## src/rtl/cpu_pkg.sv

```systemverilog
// Shared CPU constants: ALU control codes, datapath widths, sequencer state encoding.
package cpu_pkg;

  localparam int CPU_ADDR_W = 32;
  localparam int CPU_BR_W   = 24;
  localparam int CTL_W      = 11;

  localparam logic [CTL_W-1:0] BRANCH      = 11'd31;
  localparam logic [CTL_W-1:0] BRANCH_LINK = 11'd32;

  typedef enum logic [2:0] {
    ST_BOOT,
    ST_FETCH,
    ST_ISSUE,
    ST_LINK,
    ST_HALT
  } seq_state_t;

  function automatic logic is_branch(input logic [CTL_W-1:0] ctl);
    return (ctl == BRANCH) || (ctl == BRANCH_LINK);
  endfunction

endpackage

```

## src/rtl/pc_next_calc.sv

```systemverilog
// Next-PC and return-address arithmetic for the sequencer.
// Latency: purely combinational. Backpressure: none.
// Branch offsets are zero-extended word offsets; all sums wrap modulo 2^ADDR_W.
module pc_next_calc
  import cpu_pkg::*;
#(
  parameter int ADDR_W = CPU_ADDR_W,
  parameter int BR_W   = CPU_BR_W
) (
  input  logic [ADDR_W-1:0] pc,
  input  logic [CTL_W-1:0]  alu_ctl,
  input  logic [BR_W-1:0]   br_offset,
  output logic [ADDR_W-1:0] next_pc,
  output logic [ADDR_W-1:0] link_value
);

  logic [ADDR_W-1:0] off_ext;

  assign off_ext    = ADDR_W'(br_offset);
  assign link_value = pc + ADDR_W'(1);
  assign next_pc    = is_branch(alu_ctl) ? (pc + off_ext) : link_value;

endmodule

```

## src/rtl/pc_sequencer.sv

```systemverilog
// Fetch/issue sequencer owning the architectural PC, link writeback and retired count.
// Latency: 2 cycles per instruction (FETCH, ISSUE), 3 for branch-with-link.
// Backpressure: imem_req/link_we held until acked; ISSUE waits for ctl_valid & !stall.
module pc_sequencer
  import cpu_pkg::*;
#(
  parameter int                ADDR_W   = CPU_ADDR_W,
  parameter int                BR_W     = CPU_BR_W,
  parameter logic [ADDR_W-1:0] RESET_PC = '0
) (
  input  logic              clk,
  input  logic              rst_n,
  output logic              imem_req,
  output logic [ADDR_W-1:0] imem_addr,
  input  logic              imem_ack,
  input  logic [31:0]       imem_rdata,
  output logic              dec_valid,
  output logic [31:0]       instr_out,
  input  logic              ctl_valid,
  input  logic [CTL_W-1:0]  alu_ctl,
  input  logic [BR_W-1:0]   br_offset,
  input  logic              stall,
  output logic              link_we,
  output logic [ADDR_W-1:0] link_data,
  input  logic              link_ack,
  input  logic              halt_req,
  output logic              halted,
  output logic [ADDR_W-1:0] pc,
  output logic [31:0]       retired
);

  seq_state_t        state;
  seq_state_t        state_nxt;
  logic              instr_ld;
  logic              advance;
  logic [ADDR_W-1:0] next_pc;
  logic [ADDR_W-1:0] link_value;

  pc_next_calc #(
    .ADDR_W(ADDR_W),
    .BR_W  (BR_W)
  ) u_next (
    .pc        (pc),
    .alu_ctl   (alu_ctl),
    .br_offset (br_offset),
    .next_pc   (next_pc),
    .link_value(link_value)
  );

  // Handshake outputs are pure state decodes, so reset drops them immediately.
  assign imem_req  = (state == ST_FETCH);
  assign dec_valid = (state == ST_ISSUE);
  assign link_we   = (state == ST_LINK);
  assign halted    = (state == ST_HALT);
  assign imem_addr = pc;

  always_comb begin
    state_nxt = state;
    instr_ld  = 1'b0;
    advance   = 1'b0;
    case (state)
      ST_BOOT: state_nxt = ST_FETCH;
      ST_FETCH: begin
        if (imem_ack) begin
          instr_ld  = 1'b1;
          state_nxt = ST_ISSUE;
        end
      end
      ST_ISSUE: begin
        if (ctl_valid && !stall) begin
          advance = 1'b1;
          if (alu_ctl == BRANCH_LINK) state_nxt = ST_LINK;
          else if (halt_req)          state_nxt = ST_HALT;
          else                        state_nxt = ST_FETCH;
        end
      end
      ST_LINK: begin
        if (link_ack) state_nxt = halt_req ? ST_HALT : ST_FETCH;
      end
      ST_HALT: state_nxt = ST_HALT;
      default: state_nxt = ST_BOOT;
    endcase
  end

  always_ff @(posedge clk or negedge rst_n) begin
    if (!rst_n) begin
      state     <= ST_BOOT;
      pc        <= RESET_PC;
      instr_out <= '0;
      link_data <= '0;
      retired   <= '0;
    end else begin
      state <= state_nxt;
      if (instr_ld) instr_out <= imem_rdata;
      if (advance) begin
        pc      <= next_pc;
        retired <= retired + 32'd1;
        if (alu_ctl == BRANCH_LINK) link_data <= link_value;
      end
    end
  end

endmodule

```

## config.mk

```make
export PLATFORM = ihp-sg13g2
export DESIGN_NAME = pc_sequencer
export DESIGN_NICKNAME = d
export VERILOG_FILES = /design/src/rtl/cpu_pkg.sv /design/src/rtl/pc_next_calc.sv /design/src/rtl/pc_sequencer.sv
export SDC_FILE = /design/constraint.sdc
export NUM_CORES = 1
export LEC_CHECK = 0
export ABC_AREA = 1
export BUFFER_PORTS_ARGS = -buffer_cell sg13g2_buf_4
export CORE_ASPECT_RATIO = 1.4
export CORE_MARGIN = 24
export CORE_UTILIZATION = 48
export DETAILED_ROUTE_END_ITERATION = 7
export PLACE_DENSITY = 0.77
export SYNTH_ARGS = -nofsm -noshare
export SYNTH_HDL_FRONTEND = slang
export SYNTH_SLANG_ARGS = --single-unit
```

## constraint.sdc

```tcl
create_clock -name clk -period 2.77 [get_ports clk]
set_input_delay 0 -clock clk [delete_from_list [all_inputs] [get_ports clk]]
set_output_delay 0 -clock clk [all_outputs]
set_load 0.05 [all_outputs]
```

-- Word level (Yosys, flattened, before mapping)
Cells that the tools add are included.
- register bits: 131
- latch bits: 0
- memory bits (writable): 0
- memory bits (read-only): 0
- input port bits: 74
- logic and storage cells: 34
- memories: 0
- $add $sub $neg: 3
- $mul: 0
- div/mod/pow operators: 0
- $lt $le $gt $ge: 0
- equal/unequal tests: 9
- shift-type cells: 0
- multiplexer cells: 11
- bitwise gates (word level): 0
- reductions and logical operators: 6
- operators with widths (cell ; count):
    $add 32x1->32 const B ; 2
    $add 32x24->32 ; 1
    $mux 32 ; 1
    $mux 3 ; 5
    $pmux 3 s5 ; 1
    $eq 11x5->1 const B ; 1
    $eq 11x6->1 const B ; 1
    $eq 3x2->1 const B ; 2
    $ne 2x1->1 const B ; 3
    $mux 1 ; 4
    $eq 3x1->1 const B ; 1
    $eq 3x3->1 const B ; 1
    $logic_not 3->1 ; 1
    $reduce_and 3->1 ; 1
    $reduce_and 2->1 ; 1
    $logic_and 1x1->1 ; 1
    $logic_not 1->1 ; 1
    $logic_or 1x1->1 ; 1

-- Depth between registers and ports, before layout
Gate-level depths: netlist of run 1.
- depth in word-level cells: 5
- depth in mapped cells: 31
- depth with buffers taken out: 30

-- By module
From an unflattened synthesis of run 1, not the netlist that was laid out.
- cells, all modules: 813
- area total of the unflattened synthesis: 13230.5 sq um
- by module, submodules not included (module ; instances ; cells an instance ; area an instance (sq um)):
    pc_sequencer ; 1 ; 402 ; 9688.8
    pc_next_calc ; 1 ; 411 ; 3541.6

-- Worst setup path after synthesis of run 1
Ideal clock, no wire load.
- path type: register to register
- start: register pc[0] (netlist: imem_addr[0])
- end: register pc[29] (netlist: imem_addr[29])
- setup time: 0.124 ns
- arrival: 2.837 ns
- required time: 2.646 ns
- setup slack: -0.192 ns
- stages on the path, launching flop included: 28
- buffers on the path: 0
- cells stage by stage: dfrbpq_1 nand2_2 nor3_1 nand2_1 nor3_2 nand2_1 nor2_1 nand2_2 nor2_2 nand2_1 nor2_1 nand2_2 nor2_2 nand2_1 nor2_2 nand2_2 nor2_1 nand2_2 nor4_2 nand2_1 nor2_2 nand2_2 nor2_2 nand3_1 xnor2_1 inv_1 a21oi_1 a21oi_1
- cells in the longest elaborated chain, start to end: 2
- ends and longest elaborated chain (what ; line ; text):
    start: declaration ; pc_sequencer.sv:28 ; output logic [ADDR_W-1:0] pc,
    start signal: assignment ; pc_sequencer.sv:96 ; pc <= next_pc;
    $add 32x1->32 or $add 32x24->32 (tied branches) ; pc_next_calc.sv:20, pc_next_calc.sv:21 ;
    $mux 32 * ; pc_next_calc.sv:21 ; assign next_pc = is_branch(alu_ctl) ? (pc + off_ext) : link_value;
Mark *: on every way between the ends. The rest lies on a longest branch, timed or not.
A chain may end at the register's enable or synchronous reset.

==> metrics.md, run 1 <==
| Metric | Value |
|---|---|
| Top cell by count, worst path | nand2_2 |
| Routed Antenna Nets | 0 |
| Number of nets in the layout | 1,362 |
| Area leader, netlist | dfrbpq_1 |
| Ranking of synthesized cells by area | dfrbpq_1 (49%), nand2_1 (7.4%), xnor2_1 (5.6%) |
| Wirelength per Cell | 28.9 um |
| Yosys top cell area share | 49.5% |
| RSZ-0062 raised after global routing | true |
| Max-fanout violation count | 1 |
| Longest Clk Path Bufs | 3 |
| Sw Share | 33.9% |
| Final core occ | 74.6% |
| Initial Utilization | 49.5% |
| Comb pwr share | 37.9% |
| Final WL | 37,400 um |
| Cell internal pwr | 6.32 mW |
| Filler cells | 1,080 |
| Worst-Margin Slew | 0.311 ns |
| Avg Inst Size Synth | 15.3 um^2 |
| CP peak stage delay | 0.19 ns |
| CP Buf/Inv Count | 6 |
| R2r setup slk | -0.11 ns |
| FF-to-FF End | retired[30] |
| Final setup vio count | 16 |
| Mapped cell area | 13,000 um^2 |
| CP max FO | 3 |
| Via count | 7,318 |
| Taps Inserted | 0 |
| Max cap viols | 0 |
| CP Data Required Time | 3.02 ns |
| R2R cell count | 30 |
| NetSw | 3.24 mW |
| Initial DRC count | 413 |
| Type of origin of the critical path | flop |
| Hold path startpoint | br_offset[2] |
| Flops & latches, synth | 131 |
| Global-route wire length before repair | 52,600 um |
| Critical Path AT | 3.13 ns |
| Failing checks | negative hold slack, max-fanout violations, negative setup slack |
| CTS Buf Count | 49 |
| Inserted Diodes | 0 |
| Hold_ws | -0.00157 ns |
| Num rows | 50 |
| Pin count of the biggest net entering global routing | 17 |
| Crit-path slowest cell | dfrbpq_2 |
| Worst path top cell family by delay | simple AND/OR/NAND/NOR gates |
| Share of post-route cells with drive strength above 1 | 28.9% |
| Seq/Total Area, Yosys | 49.5% |
| CTS Sinks | 131 |
| Setup CP Type | flop to flop |
| Flop pwr share | 36.4% |
| CTS clk-pin slew, worst paths | 0.02 ns |
| Pwr/cell area | 489 nW/um^2 |
| VDD IR-drop max | 11.6 mV |
| Post-route setup TNS | -0.749 ns |
| DR WL Metal4 | 1850 um |
| Yosys warning count | 1 |
| IO Count | 238 |
| Fmax | 347 MHz |
| Final Hold Viols | 1 |
| Leakage | 612 nW |
| Clk Tree Root Cell | buf_8 |
| Synth Instances | 848 |
| Vias in the first global route | 7,060 |
| Most common cell in the netlist | nand2_1 |
| Slew HR | 87.6% |
| Antenna violations before repair | 0 |
| TritonCTS clock tree | done |
| Chip Width | 187 um |
| Hold Path Stages | 5 |
| Prevailing post-synth register cell | dfrbpq_1 |
| List of most frequent post-synthesis cells | nand2_1 (133), dfrbpq_1 (131), inv_1 (93) |
| Port Buffers | 237 |
| WL Metal2 | 18,900 um |
| Die footprint | 45,300 um^2 |
| Count of cell types in the netlist | 28 |
| Tightest Hold Check Type | input pin to flop |
| Number of H-tree levels | 5 |
| Worst R2R Start | state[1] |
| GRT Residual Overflow | 0 |
| Post-synth net total | 922 |
| Setup ws final | -0.110 ns |
| Vias per inst | 5.66 |
| DR pass1 iterations | 5 |
| Metal3 routed WL | 16,600 um |
| Hold EP | imem_addr[3] |
| Final Skew | 0.00685 ns |
| Global Route Usage Sum | 10.4% |
| Routability cong. | 0.595 |
| DIE HEIGHT | 243 um |
| Slew Limit Fails | 0 |
| Total power | 9.56 mW |
| # DRC | 0 |
| Outcome | finished with violations |
| Final HPWL DP | 25,500 um |
| Setup crit end kind | flop |
| Clock insertion delay at the later pin of the skew report | 0.36 ns |
| Fin crit share | 104% |
| Core area | 26,200 um^2 |
| Synth-to-Final Area Change | 50.8% |
| Clock power share | 25.8% |
| Minimum clock period after layout | 2.88 ns |
==> sequential cells by signal, summed over array words and instances (netlist names) <==
register	count
imem_addr	32
link_data	32
retired	32
instr_out	32
state	3
==> stage by stage <==
| step | worst slack, ns | cells | cell area [um^2] |
|---|---|---|---|
| 6_report | -0.110 | 1293 | 19600 |
| 5_1_grt | -0.292 | 1293 | 19600 |
| 4_1_cts | 0.000528 | 1221 | 18900 |
| 3_5_place_dp | -0.0774 | 1098 | 16500 |
| 3_3_place_gp | 0.0304 | 1098 | 16500 |
| 2_1_floorplan | -0.186 | 848 | 13000 |
==> cells by family after synthesis <==
kind of cell	after synthesis	share of synthesized area (%)
AOI/OAI and AO/OA	144	10.2
DFF	131	49.5
muxes	35	4.89
xor gates and xnor gates	65	7.27
and+or+nand+nor	318	20.8
buffers and inverters	155	7.42
==> metal layers <==
metal	vias to the layer above	part of all wire, %	GRT usage [%]
Metal5	-	0	0
Metal4	0	4.9	0.402
Metal3	255	44	16.4
Metal2	3361	51	25.8
Metal1	3702	-	-
==> worst max path at each step <==
stage	startpoint	to	slack (ns)	cells past startpoint
6_report	state[1]	retired[30]	-0.11	30
5_1_grt	state[1]	retired[30]	-0.29	30
4_1_cts	state[1]	retired[15]	0.0005	38
3_5_place_dp	imem_addr[1]	imem_addr[30]	-0.08	27
3_3_place_gp	imem_addr[0]	imem_addr[27]	0.03	24
2_1_floorplan	state[1]	retired[31]	-0.19	31
==> power groups by stage <==
stage               Sequential, mW  Clock, mW  Combinational [mW]
floorplan                     4.12          0                1.48
global placement              3.46          0                3.29
detailed placement            3.48          0                3.31
CTS                           3.46       2.46                3.38
global route                  3.52       2.57                3.84
finish                        3.47       2.46                3.62
==> tightest hold or removal path, cell delays in order <==
cell and delay, ns:
buf_4 0.06, nand2_2 0.06, nand3_1 0.08, nand3_1 0.06, a22oi_1 0.06
==> placed cells by master, fill, tap and decap left out, drive strengths merged, types with 4 or more instances in the layout <==
cell / instances
nor3: 10
nor2: 58
dlygate4sd3: 37
a22oi: 5
nand3b: 4
nand2b: 23
a21oi: 72
mux2: 35
dfrbpq: 131
nor2b: 30
nand4: 8
xnor2: 50
o21ai: 66
buf: 461
nand3: 35
nand2: 145
inv: 102
xor2: 15
==> timing repair <==
item                                   4_1_cts  5_1_grt
hold buffers                                37        0
setup buffers                               30       81
endpoints found under the hold margin       38        0
pin swaps                                    6       37
resized for setup                            3       39
setup endpoints to repair                    7       26
==> layout make-up <==
class	count	area, um^2	area share (%)
Timing Repair Buffer	445	5310	27.1
Multi-Input combinational cell	562	5720	29.2
Sequential cell	131	6430	32.9
Clock buffer	53	1530	7.83
Inverter	99	555	2.84
Clock inverter	3	16.3	0.0834
Note: power is estimated with default switching activity, not from simulation.
==> run 2: changes to the inputs <==
--- a/config.mk
+++ b/config.mk
@@ -5,13 +5,12 @@
 export SDC_FILE = /design/constraint.sdc
 export NUM_CORES = 1
 export LEC_CHECK = 0
-export ABC_AREA = 1
 export BUFFER_PORTS_ARGS = -buffer_cell sg13g2_buf_4
 export CORE_ASPECT_RATIO = 1.4
 export CORE_MARGIN = 24
 export CORE_UTILIZATION = 48
 export DETAILED_ROUTE_END_ITERATION = 7
-export PLACE_DENSITY = 0.77
+export PLACE_DENSITY = 0.76
 export SYNTH_ARGS = -nofsm -noshare
 export SYNTH_HDL_FRONTEND = slang
 export SYNTH_SLANG_ARGS = --single-unit
==> run 2 against run 1 <==
Clock skew up 0.025 ns. Flip-flop and latch count stayed put. The flow finishes with violations (negative hold slack, max-fanout violations). Die area rose by 1.8%. Via count is 10% lower. Clock power about the same. Non-clock buffer count decreased by 87. Largest power group is now sequential cells. Hold slack worse by 0.0013 ns. Critical path depth decreased by 18. Count of clock-buffer cells in the layout shrank 4. Routed wire length shrank 7.1%.
==> metrics.md, run 2 <==
| Metric | Value |
|---|---|
| Final setup vio count | 0 (was 16) |
| Hold_ws | -0.00291 ns (was -0.00157 ns) |
| CTS clk-pin slew, worst paths | 0.03 ns (was 0.02 ns) |
| Hold-fix buffers, CTS | 48 (was 37) |
| Critical Path AT | 2.68 ns (was 3.13 ns) |
| TritonCTS clock tree | done (unchanged) |
| Top cell by count, worst path | and4_1 (was nand2_2) |
| Initial DRC count | 325 (was 413) |
| CP max FO | 8 (was 3) |
| Share of post-route cells with drive strength above 1 | 26.3% (was 28.9%) |
| Post-synthesis xor/xnor area fraction | 12.6% (was 7.27%) |
| Flops & latches, synth | 131 (unchanged) |
| Area leader, netlist | dfrbpq_1 (unchanged) |
| Minimum clock period after layout | 2.44 ns (was 2.88 ns) |
| Commonest cells after routing, fill and taps aside | buf_4 (238), dfrbpq_1 (131), nor2_1 (72) (was buf_4 (237), buf_1 (168), dfrbpq_1 (124)) |
| Longest Clk Path Bufs | 3 (unchanged) |
| Mapped cell area | 13,300 um^2 (was 13,000 um^2) |
| Pwr/cell area | 394 nW/um^2 (was 489 nW/um^2) |
| Yosys top cell area share | 48.3% (was 49.5%) |
| Avg Inst Size Synth | 16.6 um^2 (was 15.3 um^2) |
| Global Route Usage Sum | 9.97% (was 10.4%) |
| Area share of and/or/nand/nor cells after synthesis | 19.4% (was 20.8%) |
| Filler cells | 1,186 (was 1,080) |
| Crit-path slowest cell | and4_1 (was dfrbpq_2) |
| Post-route setup TNS | 0 ns (was -0.749 ns) |
| Final HPWL DP | 26,200 um (was 25,500 um) |
| Failing checks | negative hold slack, max-fanout violations (was negative hold slack, max-fanout violations, negative setup slack) |
| Global-route wire length before repair | 52,100 um (was 52,600 um) |
| DR pass1 iterations | 4 (was 5) |
| Inserted Diodes | 0 (unchanged) |
| Final Hold Viols | 1 (unchanged) |
| IO Count | 238 (unchanged) |
| VDD IR-drop max | 6.74 mV (was 11.6 mV) |
| Largest family of logic cells by synthesized area | simple AND/OR/NAND/NOR gates (unchanged) |
| Die footprint | 46,200 um^2 (was 45,300 um^2) |
| Mux cell area share after synthesis | 5.33% (was 4.89%) |
| Worst R2R Start | state[1] (unchanged) |
| Routability cong. | 0.625 (was 0.595) |
| Setup crit end kind | flop (unchanged) |
| Max cap viols | 0 (unchanged) |
| Final Skew | 0.0322 ns (was 0.00685 ns) |
| Slew HR | 75.3% (was 87.6%) |
| Antenna violations before repair | 0 (unchanged) |
| Number of nets in the layout | 1,191 (was 1,362) |
| Total power | 7.43 mW (was 9.56 mW) |
| Type of origin of the critical path | flop (unchanged) |
| Most common cell in the netlist | dfrbpq_1 (was nand2_1) |
| Max-fanout violation count | 1 (unchanged) |
| Ranking of synthesized cells by area | dfrbpq_1 (48%), xnor2_1 (7.7%), mux2_1 (5.3%) (was dfrbpq_1 (49%), nand2_1 (7.4%), xnor2_1 (5.6%)) |
| Multi-input gate area | 6040 um^2 (was 5720 um^2) |
| Leakage | 692 nW (was 612 nW) |
| RSZ-0062 raised after global routing | false (was true) |
| Fin crit share | 88.0% (was 104%) |
| Slew Limit Fails | 0 (unchanged) |
| Number of H-tree levels | 5 (unchanged) |
| Num rows | 51 (was 50) |
| Prevailing post-synth register cell | dfrbpq_1 (unchanged) |
| Sequence of cells on the critical path | inv_2 > nor4_2 > and4_1 > and4_1 > nand3_1 > nor2_2 > and4_1 > and3_2 > and3_2 > and4_1 > nand4_1 > xnor2_1 |
| CP Data Required Time | 3.01 ns (was 3.02 ns) |
| Wirelength per Cell | 31.0 um (was 28.9 um) |
| CP startpoint | state[1] (unchanged) |
| Synth Instances | 801 (was 848) |
| Flip-flop and latch area | 6420 um^2 (was 6430 um^2) |
| CTS Sinks | 131 (unchanged) |
| Initial Utilization | 49.2% (was 49.5%) |
| Clk Tree Root Cell | buf_8 (unchanged) |
| CTS resizes | 0 (was 3) |
| Commonest non-fill, non-tap cell in the layout | buf_4 (unchanged) |
| Count of cell types in the netlist | 32 (was 28) |
| Chip Width | 189 um (was 187 um) |
| Outcome | finished with violations (unchanged) |
| Hold path startpoint | br_offset[11] (was br_offset[2]) |
| # DRC | 0 (unchanged) |
| List of most frequent post-synthesis cells | dfrbpq_1 (131), buf_1 (84), nor2_1 (72) (was nand2_1 (133), dfrbpq_1 (131), inv_1 (93)) |
| Vias per inst | 5.87 (was 5.66) |
| Via count | 6,563 (was 7,318) |
| Taps Inserted | 0 (unchanged) |
| Port Buffers | 237 (unchanged) |
| Pin count of the biggest net entering global routing | 17 (unchanged) |
| Worst-Margin Slew | 0.620 ns (was 0.311 ns) |
| DIE HEIGHT | 245 um (was 243 um) |
| Core area | 27,000 um^2 (was 26,200 um^2) |
| Routed Antenna Nets | 0 (unchanged) |
| CP peak stage delay | 0.26 ns (was 0.19 ns) |
| Seq/Total Area, Yosys | 48.3% (was 49.5%) |
| Post-synth net total | 875 (was 922) |
| Fmax | 410 MHz (was 347 MHz) |
| CTS Buf Count | 49 (unchanged) |
| Clock insertion delay at the later pin of the skew report | 0.38 ns (was 0.36 ns) |
| Yosys warning count | 1 (unchanged) |
| Final WL | 34,700 um (was 37,400 um) |
| Tightest Hold Check Type | input pin to flop (unchanged) |
| GRT Residual Overflow | 0 (unchanged) |
| Vias in the first global route | 6,835 (was 7,060) |
| Post-synthesis compound-gate area fraction | 8.14% (was 10.2%) |
| Synth-to-Final Area Change | 42.0% (was 50.8%) |
| Buffer count from post-CTS setup fixing | 0 (was 30) |
| Setup CP Type | flop to flop (unchanged) |
run 2: cells by family (layout without fill, tap and decap cells):
logic type / Yosys count / after routing
AND/OR/NAND/NOR: 290 / 290
AO/OA/AOI/OAI: 112 / 112
flip-flops: 131 / 131
multiplexers: 39 / 39
buffers and inverters: 114 / 431
XOR/XNOR: 115 / 115
run 2: power by group:
part | internal [mW] | switching (mW)
logic | 0.753 | 1.10
registers | 2.98 | 0.143
clock network | 1.71 | 0.732
run 2: per-stage QoR:
stage	cells	hold slack [ns]	area (um^2)	setup WS, ns	utilization (%)
3_5_place_dp	1017	0.196	16500	0.381	61.2
2_1_floorplan	801	0.0970	13300	0.297	-
6_report	1118	-0.00291	18900	0.332	69.8
5_1_grt	1118	0.0316	18900	0.102	69.8
3_3_place_gp	1017	0.194	16500	0.452	61.2
4_1_cts	1117	0.00142	18800	0.336	69.8
run 2: layout make-up:
cell class                 instances  area share, %
clock buffer                      49           7.97
sequential                       131           34.0
clock inverter                     3         0.0866
timing repair buffer             358           25.3
multi-input combinational        556           32.0
inverter                          21          0.616
run 2: worst max-delay path: cells and delay by family (launching register included):
kind                      cells  cell delay [ns]
DFF                           1             0.20
buffers and inverters         1             0.08
and+or+nand+nor              10             1.91
xor gates and xnor gates      1             0.11
run 2: final timing paths:
check / slack (ns) / endpoint / cells after the start
worst max-delay path: 0.33 / retired[31] / 12
worst min-delay path: -0.003 / imem_addr[11] / 5
worst max register to register: 0.33 / retired[31] / 12
worst min register to register: 0.29 / retired[31] / 1
max in group asynchronous: 1.78 / link_data[6] / 5
min in group asynchronous: 0.21 / imem_addr[15] / 2
run 2: per-layer routing:
| layer | GRT usage (%) | vias to the layer above | routed length (um) | share of wire (%) |
|---|---|---|---|---|
| Metal5 | 0 | - | 0 | 0 |
| Metal1 | - | 3393 | - | - |
| Metal2 | 24.4 | 3057 | 18000 | 52 |
| Metal3 | 16.1 | 113 | 16000 | 46 |
| Metal4 | 0.171 | 0 | 727 | 2.1 |
==> run 3: changes to the inputs <==
--- a/config.mk
+++ b/config.mk
@@ -10,6 +10,7 @@
 export CORE_MARGIN = 24
 export CORE_UTILIZATION = 48
 export DETAILED_ROUTE_END_ITERATION = 7
+export GPL_TIMING_DRIVEN = 0
 export PLACE_DENSITY = 0.76
 export SYNTH_ARGS = -nofsm -noshare
 export SYNTH_HDL_FRONTEND = slang
==> run 3 against run 2 <==
The run ends with max-fanout violations unresolved. Clock power hardly changed. Routed wire length grew 6.3%. Critical path depth up 5. Sequential power is essentially flat. Final cell count is 6.0% higher. Fmax down 8.6%. Register-to-register slack worse by 0.23 ns. Global-route usage up 0.48 points. Cell area grew 2.3%. First-iteration DRC count rose by 38%. Hold slack better by 0.029 ns. Critical path type unchanged. Critical endpoint is now link_data[31]. Largest cell class unchanged.
==> metrics.md, run 3 (synthesized netlist as in run 2, its figures left out) <==
| Metric | Value |
|---|---|
| Outcome | finished with violations (unchanged) |
| Failing checks | max-fanout violations (was negative hold slack, max-fanout violations) |
| Final setup vio count | 0 (unchanged) |
| Taps Inserted | 0 (unchanged) |
| Port Buffers | 229 (was 237) |
| Clock insertion delay at the later pin of the skew report | 0.36 ns (was 0.38 ns) |
| Global-route wire length before repair | 54,300 um (was 52,100 um) |
| Post-layout instance area | 19,300 um^2 (was 18,900 um^2) |
| Pwr/cell area | 387 nW/um^2 (was 394 nW/um^2) |
| Final Hold Viols | 0 (was 1) |
| Setup CP Type | flop to flop (unchanged) |
| CTS Sinks | 131 (unchanged) |
| Number of nets in the layout | 1,258 (was 1,191) |
| Fmax | 375 MHz (was 410 MHz) |
| Max-fanout violation count | 1 (unchanged) |
| Flop pwr share | 41.8% (was 42.1%) |
| Commonest non-fill, non-tap cell in the layout | buf_4 (unchanged) |
| Max cap viols | 0 (unchanged) |
| Leakage | 662 nW (was 692 nW) |
| Share of post-route cells with drive strength above 1 | 25.2% (was 26.3%) |
| Comb pwr share | 25.4% (was 24.9%) |
| CTS clk-pin slew, worst paths | 0.03 ns (about the same) |
| Synth-to-Final Area Change | 45.4% (was 42.0%) |
| Filler cells | 1,201 (was 1,186) |
| Initial DRC count | 447 (was 325) |
| Pin count of the biggest net entering global routing | 17 (unchanged) |
| Routed Antenna Nets | 0 (unchanged) |
| Cell internal pwr | 5.49 mW (was 5.45 mW) |
| DIE HEIGHT | 245 um (unchanged) |
| Fin crit share | 96.4% (was 88.0%) |
| # DRC | 0 (unchanged) |
| Sw Share | 26.5% (was 26.6%) |
| Slew HR | 87.1% (was 75.3%) |
| Placed insts | 1,076 (was 1,017) |
| Chip Width | 189 um (unchanged) |
| Clock power share | 32.8% (was 32.9%) |
| CP Data Required Time | 3.00 ns (was 3.01 ns) |
| Tightest Hold Check Type | input pin to async pin (was input pin to flop) |
| Initial Utilization | 49.2% (unchanged) |
| Inserted Diodes | 0 (unchanged) |
| Die footprint | 46,200 um^2 (unchanged) |
| Total power | 7.46 mW (was 7.43 mW) |
| Commonest cells after routing, fill and taps aside | buf_4 (232), buf_1 (137), dfrbpq_1 (131) (was buf_4 (238), dfrbpq_1 (131), nor2_1 (72)) |
| Via count | 6,883 (was 6,563) |
| Non-Filler Instances | 1,185 (was 1,118) |
| Critical Path AT | 2.90 ns (was 2.68 ns) |
| Vias in the first global route | 6,948 (was 6,835) |
| Number of H-tree levels | 5 (unchanged) |
| Routability cong. | 0.612 (was 0.625) |
| Slew Limit Fails | 0 (unchanged) |
| Num rows | 51 (unchanged) |
| Setup crit end kind | flop (unchanged) |
| VDD IR-drop max | 17.9 mV (was 6.74 mV) |
| DR pass1 iterations | 4 (unchanged) |
| Wirelength per Cell | 31.1 um (was 31.0 um) |
| RSZ-0062 raised after global routing | false (unchanged) |
| Worst slack at placement | -0.0553 ns (was 0.381 ns) |
| CP max FO | 8 (unchanged) |
| IO Count | 238 (unchanged) |
| Antenna violations before repair | 0 (unchanged) |
| Flip-flop and latch area | 6420 um^2 (unchanged) |
| Type of origin of the critical path | flop (unchanged) |
| CTS Buf Count | 49 (unchanged) |
| GRT Residual Overflow | 0 (unchanged) |
| Vias per inst | 5.81 (was 5.87) |
| Core area | 27,000 um^2 (unchanged) |
| Final HPWL DP | 27,200 um (was 26,200 um) |
| Global Route Usage Sum | 10.5% (was 9.97%) |
| NetSw | 1.97 mW (about the same) |
| Worst-Margin Slew | 0.324 ns (was 0.620 ns) |
| Multi-input gate area | 6050 um^2 (was 6040 um^2) |
| Minimum clock period after layout | 2.67 ns (was 2.44 ns) |
| TritonCTS clock tree | done (unchanged) |
| Clk Tree Root Cell | buf_8 (unchanged) |
| Final Skew | 0.00832 ns (was 0.0322 ns) |
| Longest Clk Path Bufs | 3 (unchanged) |
| Setup ws final | 0.101 ns (was 0.332 ns) |
| Final WL | 36,900 um (was 34,700 um) |
| Placed cell area | 16,900 um^2 (was 16,500 um^2) |
| Post-route setup TNS | 0 ns (unchanged) |
[run 3: area by class of cell]
| class | instances | share of cell area, % |
|---|---|---|
| Timing Repair Buffer | 332 | 23.3 |
| Clock buffer | 49 | 7.79 |
| Buffer | 93 | 3.66 |
| Clock inverter | 3 | 0.0846 |
| Sequential cell | 131 | 33.2 |
| Multi-Input combinational cell | 556 | 31.3 |
| Inverter | 21 | 0.601 |
[run 3: path summary, 6_finish.rpt]
kind | from | endpoint | slack [ns] | cells after the start
setup / recovery | imem_addr[1] | link_data[31] | 0.10 | 17
hold / removal | rst_n | state[2] | 0.03 | 2
setup reg to reg | imem_addr[1] | link_data[31] | 0.10 | 17
hold reg to reg | retired[31] | retired[31] | 0.28 | 1
max in group asynchronous | rst_n | link_data[10] | 1.89 | 5
min in group clk | br_offset[5] | imem_addr[5] | 0.03 | 7
[run 3: critical path, cell delays in order, from the launching register on]
cell and delay (ns):
dfrbpq_1 0.22, buf_4 0.12, buf_2 0.12, and3_1 0.13, buf_1 0.12, and4_1 0.18, buf_1 0.11, nand3_1 0.17
nor2_2 0.12, and3_1 0.20, and2_1 0.12, and2_1 0.14, and2_1 0.14, and4_1 0.17, buf_2 0.12, nand4_1 0.15
xor2_1 0.13, a21oi_1 0.10
[run 3: layer usage]
metal	part of all wire, %	routed length [um]	vias up	global-route usage [%]
Metal3	45	16600	141	16.5
Metal5	0	0	-	0
Metal2	52	19200	3218	26.1
Metal4	2.6	972	0	0.256
Metal1	-	-	3524	-
[run 3: what timing repair did]
item | in CTS | in global routing
setup buffers | 2 | 9
hold buffers | 46 | 0
hold endpoints to repair | 46 | 0
gates resized for setup | 1 | 5
setup endpoints to repair | 7 | 13
pin swaps | 1 | 5
[run 3: power groups by stage]
| stage | registers [mW] | clock network, mW | logic [mW] |
|---|---|---|---|
| global placement | 3.11 | 0 | 1.78 |
| CTS | 3.11 | 2.44 | 1.89 |
| detailed placement | 3.12 | 0 | 1.82 |
| floorplan | 3.57 | 0 | 0.664 |
| finish | 3.12 | 2.45 | 1.90 |
| global route | 3.14 | 2.56 | 2.00 |
[run 3: metrics by stage]
step | hold WS [ns] | util, %
2_1_floorplan | 0.0970 | -
3_3_place_gp | 0.191 | 61.5
3_5_place_dp | 0.195 | 62.7
4_1_cts | 0.00176 | 71.2
5_1_grt | 0.0312 | 71.5
6_report | 0.0257 | 71.5
